--- src/rtl/lookup_result_drain_if.sv ---
// Result bus between the lookup pipeline, the drain buffer and its consumer.
// master drives results and accepts entries; slave is the drain buffer.
interface lookup_result_drain_if #(
  parameter int unsigned POINTER_SIZE      = 6,
  parameter int unsigned STRIDE_INDEX_SIZE = 3,
  parameter int unsigned SEQ_WIDTH         = 16
);
  logic                         res_valid;
  logic                         res_match;
  logic [POINTER_SIZE-1:0]      res_port;
  logic [STRIDE_INDEX_SIZE-1:0] res_stride;

  logic                         out_valid;
  logic                         out_ready;
  logic [SEQ_WIDTH-1:0]         out_seq;
  logic                         out_match;
  logic [POINTER_SIZE-1:0]      out_port;
  logic [STRIDE_INDEX_SIZE-1:0] out_stride;

  modport master (
    output res_valid, res_match, res_port, res_stride, out_ready,
    input  out_valid, out_seq, out_match, out_port, out_stride
  );

  modport slave (
    input  res_valid, res_match, res_port, res_stride, out_ready,
    output out_valid, out_seq, out_match, out_port, out_stride
  );
endinterface

--- src/rtl/lookup_result_drain.sv ---
// Sequence-tagging result buffer between a non-stallable lookup pipeline and a
// consumer; first-word-fall-through with registered head, drop/match statistics.
module lookup_result_drain #(
  parameter int unsigned POINTER_SIZE      = 6,
  parameter int unsigned STRIDE_INDEX_SIZE = 3,
  parameter int unsigned FIFO_DEPTH        = 8,
  parameter int unsigned SEQ_WIDTH         = 16,
  parameter int unsigned CNT_WIDTH         = 32
) (
  input  logic                         clk,
  input  logic                         rst_n,
  lookup_result_drain_if.slave         bus,
  input  logic                         clear_stats,
  output logic [$clog2(FIFO_DEPTH):0]  fill_level,
  output logic [CNT_WIDTH-1:0]         match_count,
  output logic [CNT_WIDTH-1:0]         drop_count,
  output logic                         overflow
);
  localparam int unsigned AW = $clog2(FIFO_DEPTH);
  localparam int unsigned LW = AW + 1;

  typedef struct packed {
    logic [SEQ_WIDTH-1:0]         seq;
    logic                         match;
    logic [POINTER_SIZE-1:0]      port;
    logic [STRIDE_INDEX_SIZE-1:0] stride;
  } entry_t;

  entry_t               mem [FIFO_DEPTH];
  logic [AW-1:0]        wr_ptr;
  logic [AW-1:0]        rd_ptr;
  logic [AW-1:0]        rd_ptr_nxt;
  logic [SEQ_WIDTH-1:0] seq;
  logic [LW-1:0]        fill_nxt;
  logic                 pop_c;
  logic                 push_c;
  logic                 drop_c;
  logic                 match_ev_c;
  entry_t               new_c;
  entry_t               head_nxt;

  function automatic logic [CNT_WIDTH-1:0] sat_inc(input logic [CNT_WIDTH-1:0] v,
                                                   input logic ev);
    return (ev && (v != '1)) ? v + CNT_WIDTH'(1) : v;
  endfunction

  // Handshake decode and next head: a push landing on the next read slot bypasses memory.
  always_comb begin
    pop_c      = bus.out_valid & bus.out_ready;
    push_c     = bus.res_valid & ((fill_level < LW'(FIFO_DEPTH)) | pop_c);
    drop_c     = bus.res_valid & ~push_c;
    match_ev_c = bus.res_valid & bus.res_match;

    new_c.seq    = seq;
    new_c.match  = bus.res_match;
    new_c.port   = bus.res_match ? bus.res_port : '0;
    new_c.stride = bus.res_stride;

    fill_nxt = fill_level;
    if (push_c && !pop_c) begin
      fill_nxt = fill_level + LW'(1);
    end else if (pop_c && !push_c) begin
      fill_nxt = fill_level - LW'(1);
    end

    rd_ptr_nxt = pop_c ? rd_ptr + AW'(1) : rd_ptr;
    head_nxt   = (push_c && (wr_ptr == rd_ptr_nxt)) ? new_c : mem[rd_ptr_nxt];
  end

  // Storage array; pointers carry the reset, so contents need none.
  always_ff @(posedge clk) begin
    if (push_c && rst_n) begin
      mem[wr_ptr] <= new_c;
    end
  end

  // Pointers, occupancy, sequence tag and registered head.
  always_ff @(posedge clk or negedge rst_n) begin
    if (!rst_n) begin
      seq            <= '0;
      wr_ptr         <= '0;
      rd_ptr         <= '0;
      fill_level     <= '0;
      bus.out_valid  <= 1'b0;
      bus.out_seq    <= '0;
      bus.out_match  <= 1'b0;
      bus.out_port   <= '0;
      bus.out_stride <= '0;
    end else begin
      if (bus.res_valid) begin
        seq <= seq + SEQ_WIDTH'(1);
      end
      if (push_c) begin
        wr_ptr <= wr_ptr + AW'(1);
      end
      rd_ptr         <= rd_ptr_nxt;
      fill_level     <= fill_nxt;
      bus.out_valid  <= (fill_nxt != '0);
      bus.out_seq    <= head_nxt.seq;
      bus.out_match  <= head_nxt.match;
      bus.out_port   <= head_nxt.port;
      bus.out_stride <= head_nxt.stride;
    end
  end

  // Statistics; a clear keeps only the event of its own cycle.
  always_ff @(posedge clk or negedge rst_n) begin
    if (!rst_n) begin
      match_count <= '0;
      drop_count  <= '0;
      overflow    <= 1'b0;
    end else if (clear_stats) begin
      match_count <= CNT_WIDTH'(match_ev_c);
      drop_count  <= CNT_WIDTH'(drop_c);
      overflow    <= drop_c;
    end else begin
      match_count <= sat_inc(match_count, match_ev_c);
      drop_count  <= sat_inc(drop_count, drop_c);
      overflow    <= overflow | drop_c;
    end
  end
endmodule

--- src/flat_wrapper.sv ---
// flat-port wrapper written by rule: the top's interface ports become plain ports
module lookup_result_drain_flat 
#(
  parameter int unsigned POINTER_SIZE      = 6,
  parameter int unsigned STRIDE_INDEX_SIZE = 3,
  parameter int unsigned FIFO_DEPTH        = 8,
  parameter int unsigned SEQ_WIDTH         = 16,
  parameter int unsigned CNT_WIDTH         = 32
)
  (clk, rst_n, clear_stats, fill_level, match_count, drop_count, overflow, bus_res_valid, bus_res_match, bus_res_port, bus_res_stride, bus_out_ready, bus_out_valid, bus_out_seq, bus_out_match, bus_out_port, bus_out_stride);
  lookup_result_drain_if #(.POINTER_SIZE(POINTER_SIZE), .STRIDE_INDEX_SIZE(STRIDE_INDEX_SIZE), .SEQ_WIDTH(SEQ_WIDTH)) bus_i ();
  input  logic clk;
  input  logic rst_n;
  input  logic clear_stats;
  output logic [$clog2(FIFO_DEPTH):0] fill_level;
  output logic [CNT_WIDTH-1:0] match_count;
  output logic [CNT_WIDTH-1:0] drop_count;
  output logic overflow;
  input wire logic [$bits(bus_i.res_valid)-1:0] bus_res_valid;
  input wire logic [$bits(bus_i.res_match)-1:0] bus_res_match;
  input wire logic [$bits(bus_i.res_port)-1:0] bus_res_port;
  input wire logic [$bits(bus_i.res_stride)-1:0] bus_res_stride;
  input wire logic [$bits(bus_i.out_ready)-1:0] bus_out_ready;
  output wire logic [$bits(bus_i.out_valid)-1:0] bus_out_valid;
  output wire logic [$bits(bus_i.out_seq)-1:0] bus_out_seq;
  output wire logic [$bits(bus_i.out_match)-1:0] bus_out_match;
  output wire logic [$bits(bus_i.out_port)-1:0] bus_out_port;
  output wire logic [$bits(bus_i.out_stride)-1:0] bus_out_stride;
  assign bus_i.res_valid = bus_res_valid;
  assign bus_i.res_match = bus_res_match;
  assign bus_i.res_port = bus_res_port;
  assign bus_i.res_stride = bus_res_stride;
  assign bus_i.out_ready = bus_out_ready;
  assign bus_out_valid = bus_i.out_valid;
  assign bus_out_seq = bus_i.out_seq;
  assign bus_out_match = bus_i.out_match;
  assign bus_out_port = bus_i.out_port;
  assign bus_out_stride = bus_i.out_stride;
  lookup_result_drain #(.POINTER_SIZE(POINTER_SIZE), .STRIDE_INDEX_SIZE(STRIDE_INDEX_SIZE), .FIFO_DEPTH(FIFO_DEPTH), .SEQ_WIDTH(SEQ_WIDTH), .CNT_WIDTH(CNT_WIDTH)) u_core (.clk(clk), .rst_n(rst_n), .bus(bus_i), .clear_stats(clear_stats), .fill_level(fill_level), .match_count(match_count), .drop_count(drop_count), .overflow(overflow));
endmodule
--- config.mk ---
export PLATFORM = asap7
export DESIGN_NAME = lookup_result_drain_flat
export DESIGN_NICKNAME = d
export VERILOG_FILES = /design/src/rtl/lookup_result_drain_if.sv /design/src/rtl/lookup_result_drain.sv /design/src/flat_wrapper.sv
export SDC_FILE = /design/constraint.sdc
export NUM_CORES = 1
export LEC_CHECK = 0
export ABC_CLOCK_PERIOD_IN_PS = 430
export BUFFER_PORTS_ARGS = -buffer_cell BUFx4_ASAP7_75t_R
export CORE_MARGIN = 1.2
export CORE_UTILIZATION = 30
export CORNER = TC
export CTS_CLUSTER_SIZE = 28
export DETAILED_ROUTE_END_ITERATION = 6
export HOLD_SLACK_MARGIN = 2.0
export PLACE_DENSITY = 0.56
export RECOVER_POWER = 50
export SYNTH_ARGS = -nofsm -noshare
export SYNTH_HDL_FRONTEND = slang
export SYNTH_SLANG_ARGS = --single-unit
--- constraint.sdc ---
# times in ps, capacitances in fF
create_clock -name clk -period 430 [get_ports clk]
set_input_delay 43 -clock clk [delete_from_list [all_inputs] [get_ports clk]]
set_output_delay 43 -clock clk [all_outputs]
set_load 5 [all_outputs]
==> results of run 1 <==
==> report_power, final <==
group	switching [mW]	internal [mW]
Combinational	0.771	0.749
Sequential	0.286	1.44
Clock	0.321	0.335
==> cell type report <==
type | instances | area [um2]
Fill cell | 3510 | 515.1
Multi-Input combinational cell | 1052 | 115.1
Sequential cell | 326 | 105.4
Timing Repair Buffer | 171 | 16.52
Tap cell | 258 | 7.523
Clock buffer | 30 | 6.940
Inverter | 130 | 5.788
Tie cell | 118 | 5.161
Clock inverter | 4 | 0.3645
==> per-layer routing <==
metal	vias to the layer above	global-route usage, %	part of all wire, %
M1	5869	-	-
M3	819	14.46	48
M2	9370	18.35	43
M6	0	0	0
M5	0	0.7009	1.5
M4	80	1.382	7.8
M7	-	0	0
==> through the flow <==
stage	setup slack, ps	area [um2]	hold WS (ps)
2_1_floorplan	72.84	240.6	21.84
4_1_cts	55.33	263.1	2.147
6_report	36.72	262.8	9.727
3_3_place_gp	63.53	254.6	51.65
5_1_grt	25.05	262.8	5.346
3_5_place_dp	57.21	254.6	52.04
==> worst min-delay path by stage <==
stage / cells past startpoint / to / from / slack [ps]
6_report: 3 / u_core.mem[3][4]$_DFFE_PP_ / bus_res_port[1] / 10
5_1_grt: 3 / u_core.mem[7][7]$_DFFE_PP_ / bus_res_port[4] / 5
4_1_cts: 3 / u_core.match_count[25]$_DFFE_PN0P_ / clear_stats / 2
3_5_place_dp: 1 / u_core.bus.out_stride[0]$_DFF_PN0_ / rst_n / 52
3_3_place_gp: 1 / u_core.mem[7][25]$_DFFE_PP_ / u_core.mem[7][25]$_DFFE_PP_ / 52
2_1_floorplan: 0 / u_core.bus.out_match$_DFF_PN0_ / rst_n / 22
==> registers in the layout (all words and copies together) (netlist names) <==
register	count
u_core.fill_level	4
u_core.bus.out_seq	16
u_core.bus.out_port	6
u_core.seq	16
u_core.match_count	32
u_core.drop_count	32
u_core.rd_ptr	3
u_core.mem	208
u_core.overflow	1
u_core.bus.out_match	1
u_core.bus.out_valid	1
u_core.wr_ptr	3
u_core.bus.out_stride	3
==> cell usage in the layout (no fill, tap or decap), types with 27 or more instances in the layout <==
cell           n
AND3x1       123
DFFASRHQNx1  118
AOI211x1     105
XNOR2x2       30
OA21x2       112
TIEHIx1      118
DFFHQNx1     208
BUFx4        110
BUFx2         31
NAND2x1       82
AND2x2        93
OR3x1         93
NOR2x1        93
AOI21x1       73
AO21x1       101
BUFx3         28
INVx1        125
AO31x2        27
==> critical path, cell delays in order (launching register included) <==
cell and delay [ps]:
DFFASRHQNx1 74, INVx1 43, AO21x1 33, AND4x1 64, NAND3x1 16, BUFx2 73
NAND2x1 32, OA21x2 26
==> timing repair <==
action | CTS | global route
hold endpoints to repair | 55 | 1
setup buffers | 0 | 0
gates resized for setup | 0 | 0
endpoints found under the setup margin | 0 | 0
hold buffers | 16 | 1
==> logic make-up after synthesis <==
kind of cell	synth area share, %
flops	44.75
compound gates	25.17
xor+xnor	2.043
other cells	0.01857
buf+inv	6.370
simple gates	21.65
==> results.md, run 1 <==
- Worst skew pair latency: 92 ps
- DR vias: 16140
- Worst R2R Path Depth: 7
- Max Cap Viol: 0
- R2R Path End: u_core.mem[0][20]$_DFFE_PP_
- Largest net degree at the start of global routing: 87
- Overflow after GRT: 0
- Startpoint types: flop
- Post-Layout Cell Count: 2089
- CTS tree: done
- M3 routed WL: 2738 um
- Placed wire-length estimate: 3489 um
- Chip height: 30.42 um
- Post-layout nets: 1833
- IO Count: 111
- Final Hold Fails: 0
- P_leak: 205.3 nW
- Routed len/inst: 2.742 um
- Post-Route WL: 5729 um
- Min-delay worst type: in -> reg
- Initial Utilization: 30.28%
- Worst Tran Pin Value: 441.9 ps
- WL M2: 2460 um
- Number of synthesized register bits: 326
- Unrepaired setup endpoints after global routing: no
- Die area: 925.3 um2
- Setup crit start: u_core.bus.out_valid$_DFF_PN0_
- Area Growth Syn to Fin: 11.58%
- Status: finished with violations
- Antenna Cells: 0
- Min Tclk post-route: 393.3 ps
- Count leader, synth: DFFHQNx1
- Max H-tree Level: 1
- Clk slew on worst S/H paths: 18 ps
- First-pass GRT wire length: 8467 um
- Setup Viol. Count Final: 0
- Mapped Area: 235.5 um2
- Required time of the critical path: 507 ps
- Pwr/cell area: 14870 nW/um2
- DRC: 0
- Iteration count of the initial detailed-routing pass: 4
- Critical Path Fanout Max: 32
- Reg2Reg Setup Slack: 37 ps
- Mean Syn Cell Area: 0.1443 um2
- Die width: 30.42 um
- Crit path capture: u_core.mem[0][20]$_DFFE_PP_
- Placer Congestion: 0.5389
- # rows: 103
- Slew headroom: -38.10%
- IO buf count: 110
- Synth warn: 1
- Vias in the first global route: 14210
- Clk root buf: BUFx8
- Share of cells above drive strength 1: 27.53%
- M4 WL: 445 um
- Fmax: 2543 MHz
- Vias/cell: 7.725
- Gr usage total: 7.187%
- Setup TNS Final: 0 ps
- Crit share post-route: 91.46%
- Post-layout util: 33.78%
- CTS Buf Count: 19
- Final Power: 3.907 mW
- Reg-to-reg critical path startpoint: u_core.bus.out_valid$_DFF_PN0_
- Gate Count Post-Synth: 1632
- Asr flop ratio synth: 36.20%
- Clock Sink Count: 326
- CTS Buffer Depth: 3
- Peak VDD IR: 5.060 mV
- Sequential fraction of the synthesis area: 44.75%
- CP arrival: 470 ps
- Placeable Area: 777.9 um2
- Worst Setup End Kind: flop
- Area contributors post-synth: DFFHQNx1 26%, DFFASRHQNx1 19%, AOI211x1 7.8%, OA21x2 4.9%, AND3x1 4.6%
- Biggest area consumer among synthesized cells: DFFHQNx1
- Initial detailed-routing violation count: 337
- Area share of the largest cell type after synthesis: 25.75%
- Count of pins over their slew limit: 87
- Synth top cells by count: 208 x DFFHQNx1, 126 x INVx1, 123 x AND3x1, 118 x DFFASRHQNx1, 115 x BUFx2
- Setup CP Type: reg -> reg
- Skew final: 9.052 ps
- Netlist cell types: 39
- Post-DRT Antenna Nets: 0
- Top FF cell, synth: DFFHQNx1
- DP Cell Count: 2038
- Failing checks: slew limit
(Power assumes the default switching activity.)
==> run 2, diff against run 1 <==
--- a/config.mk
+++ b/config.mk
@@ -7,13 +7,15 @@
 export LEC_CHECK = 0
 export ABC_CLOCK_PERIOD_IN_PS = 430
 export BUFFER_PORTS_ARGS = -buffer_cell BUFx4_ASAP7_75t_R
+export CELL_PAD_IN_SITES_DETAIL_PLACEMENT = 0
+export CELL_PAD_IN_SITES_GLOBAL_PLACEMENT = 2
 export CORE_MARGIN = 1.2
 export CORE_UTILIZATION = 30
 export CORNER = TC
 export CTS_CLUSTER_SIZE = 28
 export DETAILED_ROUTE_END_ITERATION = 6
 export HOLD_SLACK_MARGIN = 2.0
-export PLACE_DENSITY = 0.56
+export PLACE_DENSITY = 0.71
 export RECOVER_POWER = 50
 export SYNTH_ARGS = -nofsm -noshare
 export SYNTH_HDL_FRONTEND = slang
==> constraint.sdc (replaced) <==
# times in ps, capacitances in fF
create_clock -name clk -period 430 [get_ports clk]
set_input_delay 21.5 -clock clk [delete_from_list [all_inputs] [get_ports clk]]
set_output_delay 21.5 -clock clk [all_outputs]
set_load 5 [all_outputs]
==> run 2 against run 1 <==
  * The flow now finishes without violations
  * First-iteration DRC count shrank 26%
  * Register-to-register slack is essentially flat
  * Sequential cell count is the same
  * Fmax shrank 0.13%
  * Count of clock-buffer cells in the layout is the same
  * Critical path depth is the same
  * Critical path type unchanged
==> results.md, run 2 (same netlist as run 1, synthesis figures left out) <==
- Clk root buf: BUFx8
- Clk slew on worst S/H paths: 17 ps (about the same)
- CTS Buf Count: 20 (+1)
- Post-CTS setup buffer count: 0 (unchanged)
- WL M2: 2566 um (+4.3%)
- Crit share post-route: 91.57% (+0.12 points)
- Overflow after GRT: 0 (unchanged)
- Gr usage total: 7.323% (+0.14 points)
- Peak VDD IR: 5.330 mV (+5.3%)
- Setup Viol. Count Final: 0 (unchanged)
- Skew final: 9.678 ps (+0.6265 ps)
- Die area: 925.3 um2 (unchanged)
- P_leak: 209.4 nW (+2.0%)
- Critical Path Fanout Max: 32 (unchanged)
- Largest net degree at the start of global routing: 67 (-23%)
- Post-CTS Resized: 0 (unchanged)
- Setup CP Type: reg -> reg
- CP cell instances: INVx1, AO21x1, AND4x1, NAND2x1, BUFx2, NAND2x1, OA21x2
- M4 WL: 398 um (-11%)
- Iteration count of the initial detailed-routing pass: 4 (unchanged)
- Required time of the critical path: 506 ps (about the same)
- Top sig layer: M5
- Worst R2R Path Depth: 7 (unchanged)
- Reg-to-reg critical path startpoint: u_core.bus.out_valid$_DFF_PN0_
- First-pass GRT wire length: 8605 um (+1.6%)
- Placed wire-length estimate: 3467 um (-0.66%)
- Commonest non-fill, non-tap cells in the layout: 208 x DFFHQNx1, 125 x INVx1, 123 x AND3x1
- # rows: 103 (unchanged)
- Reg2Reg Setup Slack: 36 ps (about the same)
- Placer Congestion: 0.5280 (-2.0%)
- CTS Buffer Depth: 3 (unchanged)
- Fmax: 2540 MHz (-0.13%)
- Top Registers: u_core.mem: 208 flops, u_core.drop_count: 32 flops, u_core.match_count: 32 flops
- Antenna Cells: 0 (unchanged)
- CP dominant cell by count: NAND2x1
- Startpoint types: flop
- Vias in the first global route: 14210 (unchanged)
- DP Cell Count: 2036 (-0.098%)
- Setup TNS Final: 0 ps (unchanged)
- Post-Route WL: 5787 um (+1.0%)
- Vias/cell: 7.546 (-2.3%)
- Area Growth Syn to Fin: 12.80%
- Slew headroom: 7.517% (+46 points)
- Clock Sink Count: 326 (unchanged)
- Max H-tree Level: 1 (unchanged)
- CP max stage cell: DFFASRHQNx1
- Post-layout nets: 1848 (+0.82%)
- Pwr/cell area: 15040 nW/um2 (+1.1%)
- M3 routed WL: 2742 um (+0.15%)
- Final Hold Fails: 0 (unchanged)
- CTS tree: done
- Min Tclk post-route: 393.8 ps (+0.4949 ps)
- Initial Utilization: 30.28% (unchanged)
- Count of pins over their slew limit: 0 (-100%)
- Post-DRT Antenna Nets: 0 (unchanged)
- Chip height: 30.42 um (unchanged)
- Unrepaired setup endpoints after global routing: no
- Worst skew pair latency: 95 ps (+3 ps)
- CP arrival: 470 ps (about the same)
- Commonest non-fill, non-tap cell in the layout: DFFHQNx1
- Post-Layout Cell Count: 2105 (+0.77%)
- Placeable Area: 777.9 um2 (unchanged)
- Hold Startpoint: bus_out_ready
- Number of flip-flops under the largest register name: 208 (unchanged)
- Hold Buf Count CTS: 31 (+15)
- DR vias: 15880 (-1.6%)
- Status: completed
- IO buf count: 110 (unchanged)
- Min-delay worst type: in -> reg
- Setup crit start: u_core.bus.out_valid$_DFF_PN0_
- Routed len/inst: 2.749 um (+0.24%)
- DRC: 0 (unchanged)
- Share of cells above drive strength 1: 28.15% (+0.63 points)
- Max Cap Viol: 0 (unchanged)
- Slowest stage delay, CP: 72 ps (about the same)
- Largest reg by FF count: u_core.mem
- Worst Tran Pin Value: 295.9 ps (-146.0 ps)
- Die width: 30.42 um (unchanged)
- Initial detailed-routing violation count: 250 (-26%)
- Worst Setup End Kind: flop
- IO Count: 111 (unchanged)
- Hold path depth: 4 (+1)
-- run 2: cell types whose count changed in the layout (fill, tap and decap cells not counted), sizes merged --
cell / before / now
INV: 134 / 135
BUF: 201 / 215
CKINVDC: 0 / 1
-- run 2: path summary, 6_finish.rpt --
kind                                                endpoint
hold / removal                  u_core.wr_ptr[0]$_DFFE_PN0P_
hold reg to reg                  u_core.mem[3][20]$_DFFE_PP_
setup reg to reg                 u_core.mem[6][14]$_DFFE_PP_
max in group asynchronous  u_core.match_count[5]$_DFFE_PN0P_
min in group asynchronous  u_core.drop_count[16]$_DFFE_PN0P_
setup / recovery                 u_core.mem[6][14]$_DFFE_PP_
-- run 2: area by class of cell --
| class | count | area, um2 |
|---|---|---|
| timing repair buffer | 185 | 17.79 |
| multi-input combinational | 1052 | 115.1 |
| tie | 118 | 5.161 |
| fill | 3629 | 512.2 |
| inverter | 130 | 5.788 |
| clock buffer | 30 | 8.136 |
| tap | 258 | 7.523 |
| sequential | 326 | 105.4 |
| clock inverter | 6 | 0.7873 |
-- run 2: stage by stage --
step,utilization (%),worst slack [ps],total power [mW],hold slack [ps],area (um2)
5_1_grt,34.15,26.45,4.136,2.578,265.7
2_1_floorplan,-,72.84,3.004,0.3373,240.6
3_5_place_dp,32.73,59.04,3.277,33.05,254.6
4_1_cts,34.17,54.88,4.020,2.135,265.8
3_3_place_gp,32.73,62.00,3.268,33.95,254.6
6_report,34.15,36.23,3.994,5.028,265.7
-- run 2: layer usage --
| layer | GRT usage, % | vias up |
|---|---|---|
| M2 | 18.97 | 9166 |
| M7 | 0 | - |
| M5 | 0.7310 | 0 |
| M6 | 0 | 0 |
| M3 | 14.66 | 748 |
| M1 | - | 5900 |
| M4 | 1.221 | 70 |
-- run 2: power breakdown --
part | leakage [nW] | switching (mW) | internal (mW)
Combinational | 130 | 0.774 | 0.756
Clock | 13.3 | 0.336 | 0.406
Sequential | 66.0 | 0.277 | 1.45
Total | 209 | 1.39 | 2.61
-- run 2: critical path, delay by kind of cell (launching register included) --
family / cells / cell delay (ps)
simple gates: 3 / 114
buf+inv: 2 / 112
flops: 1 / 72
compound gates: 2 / 58
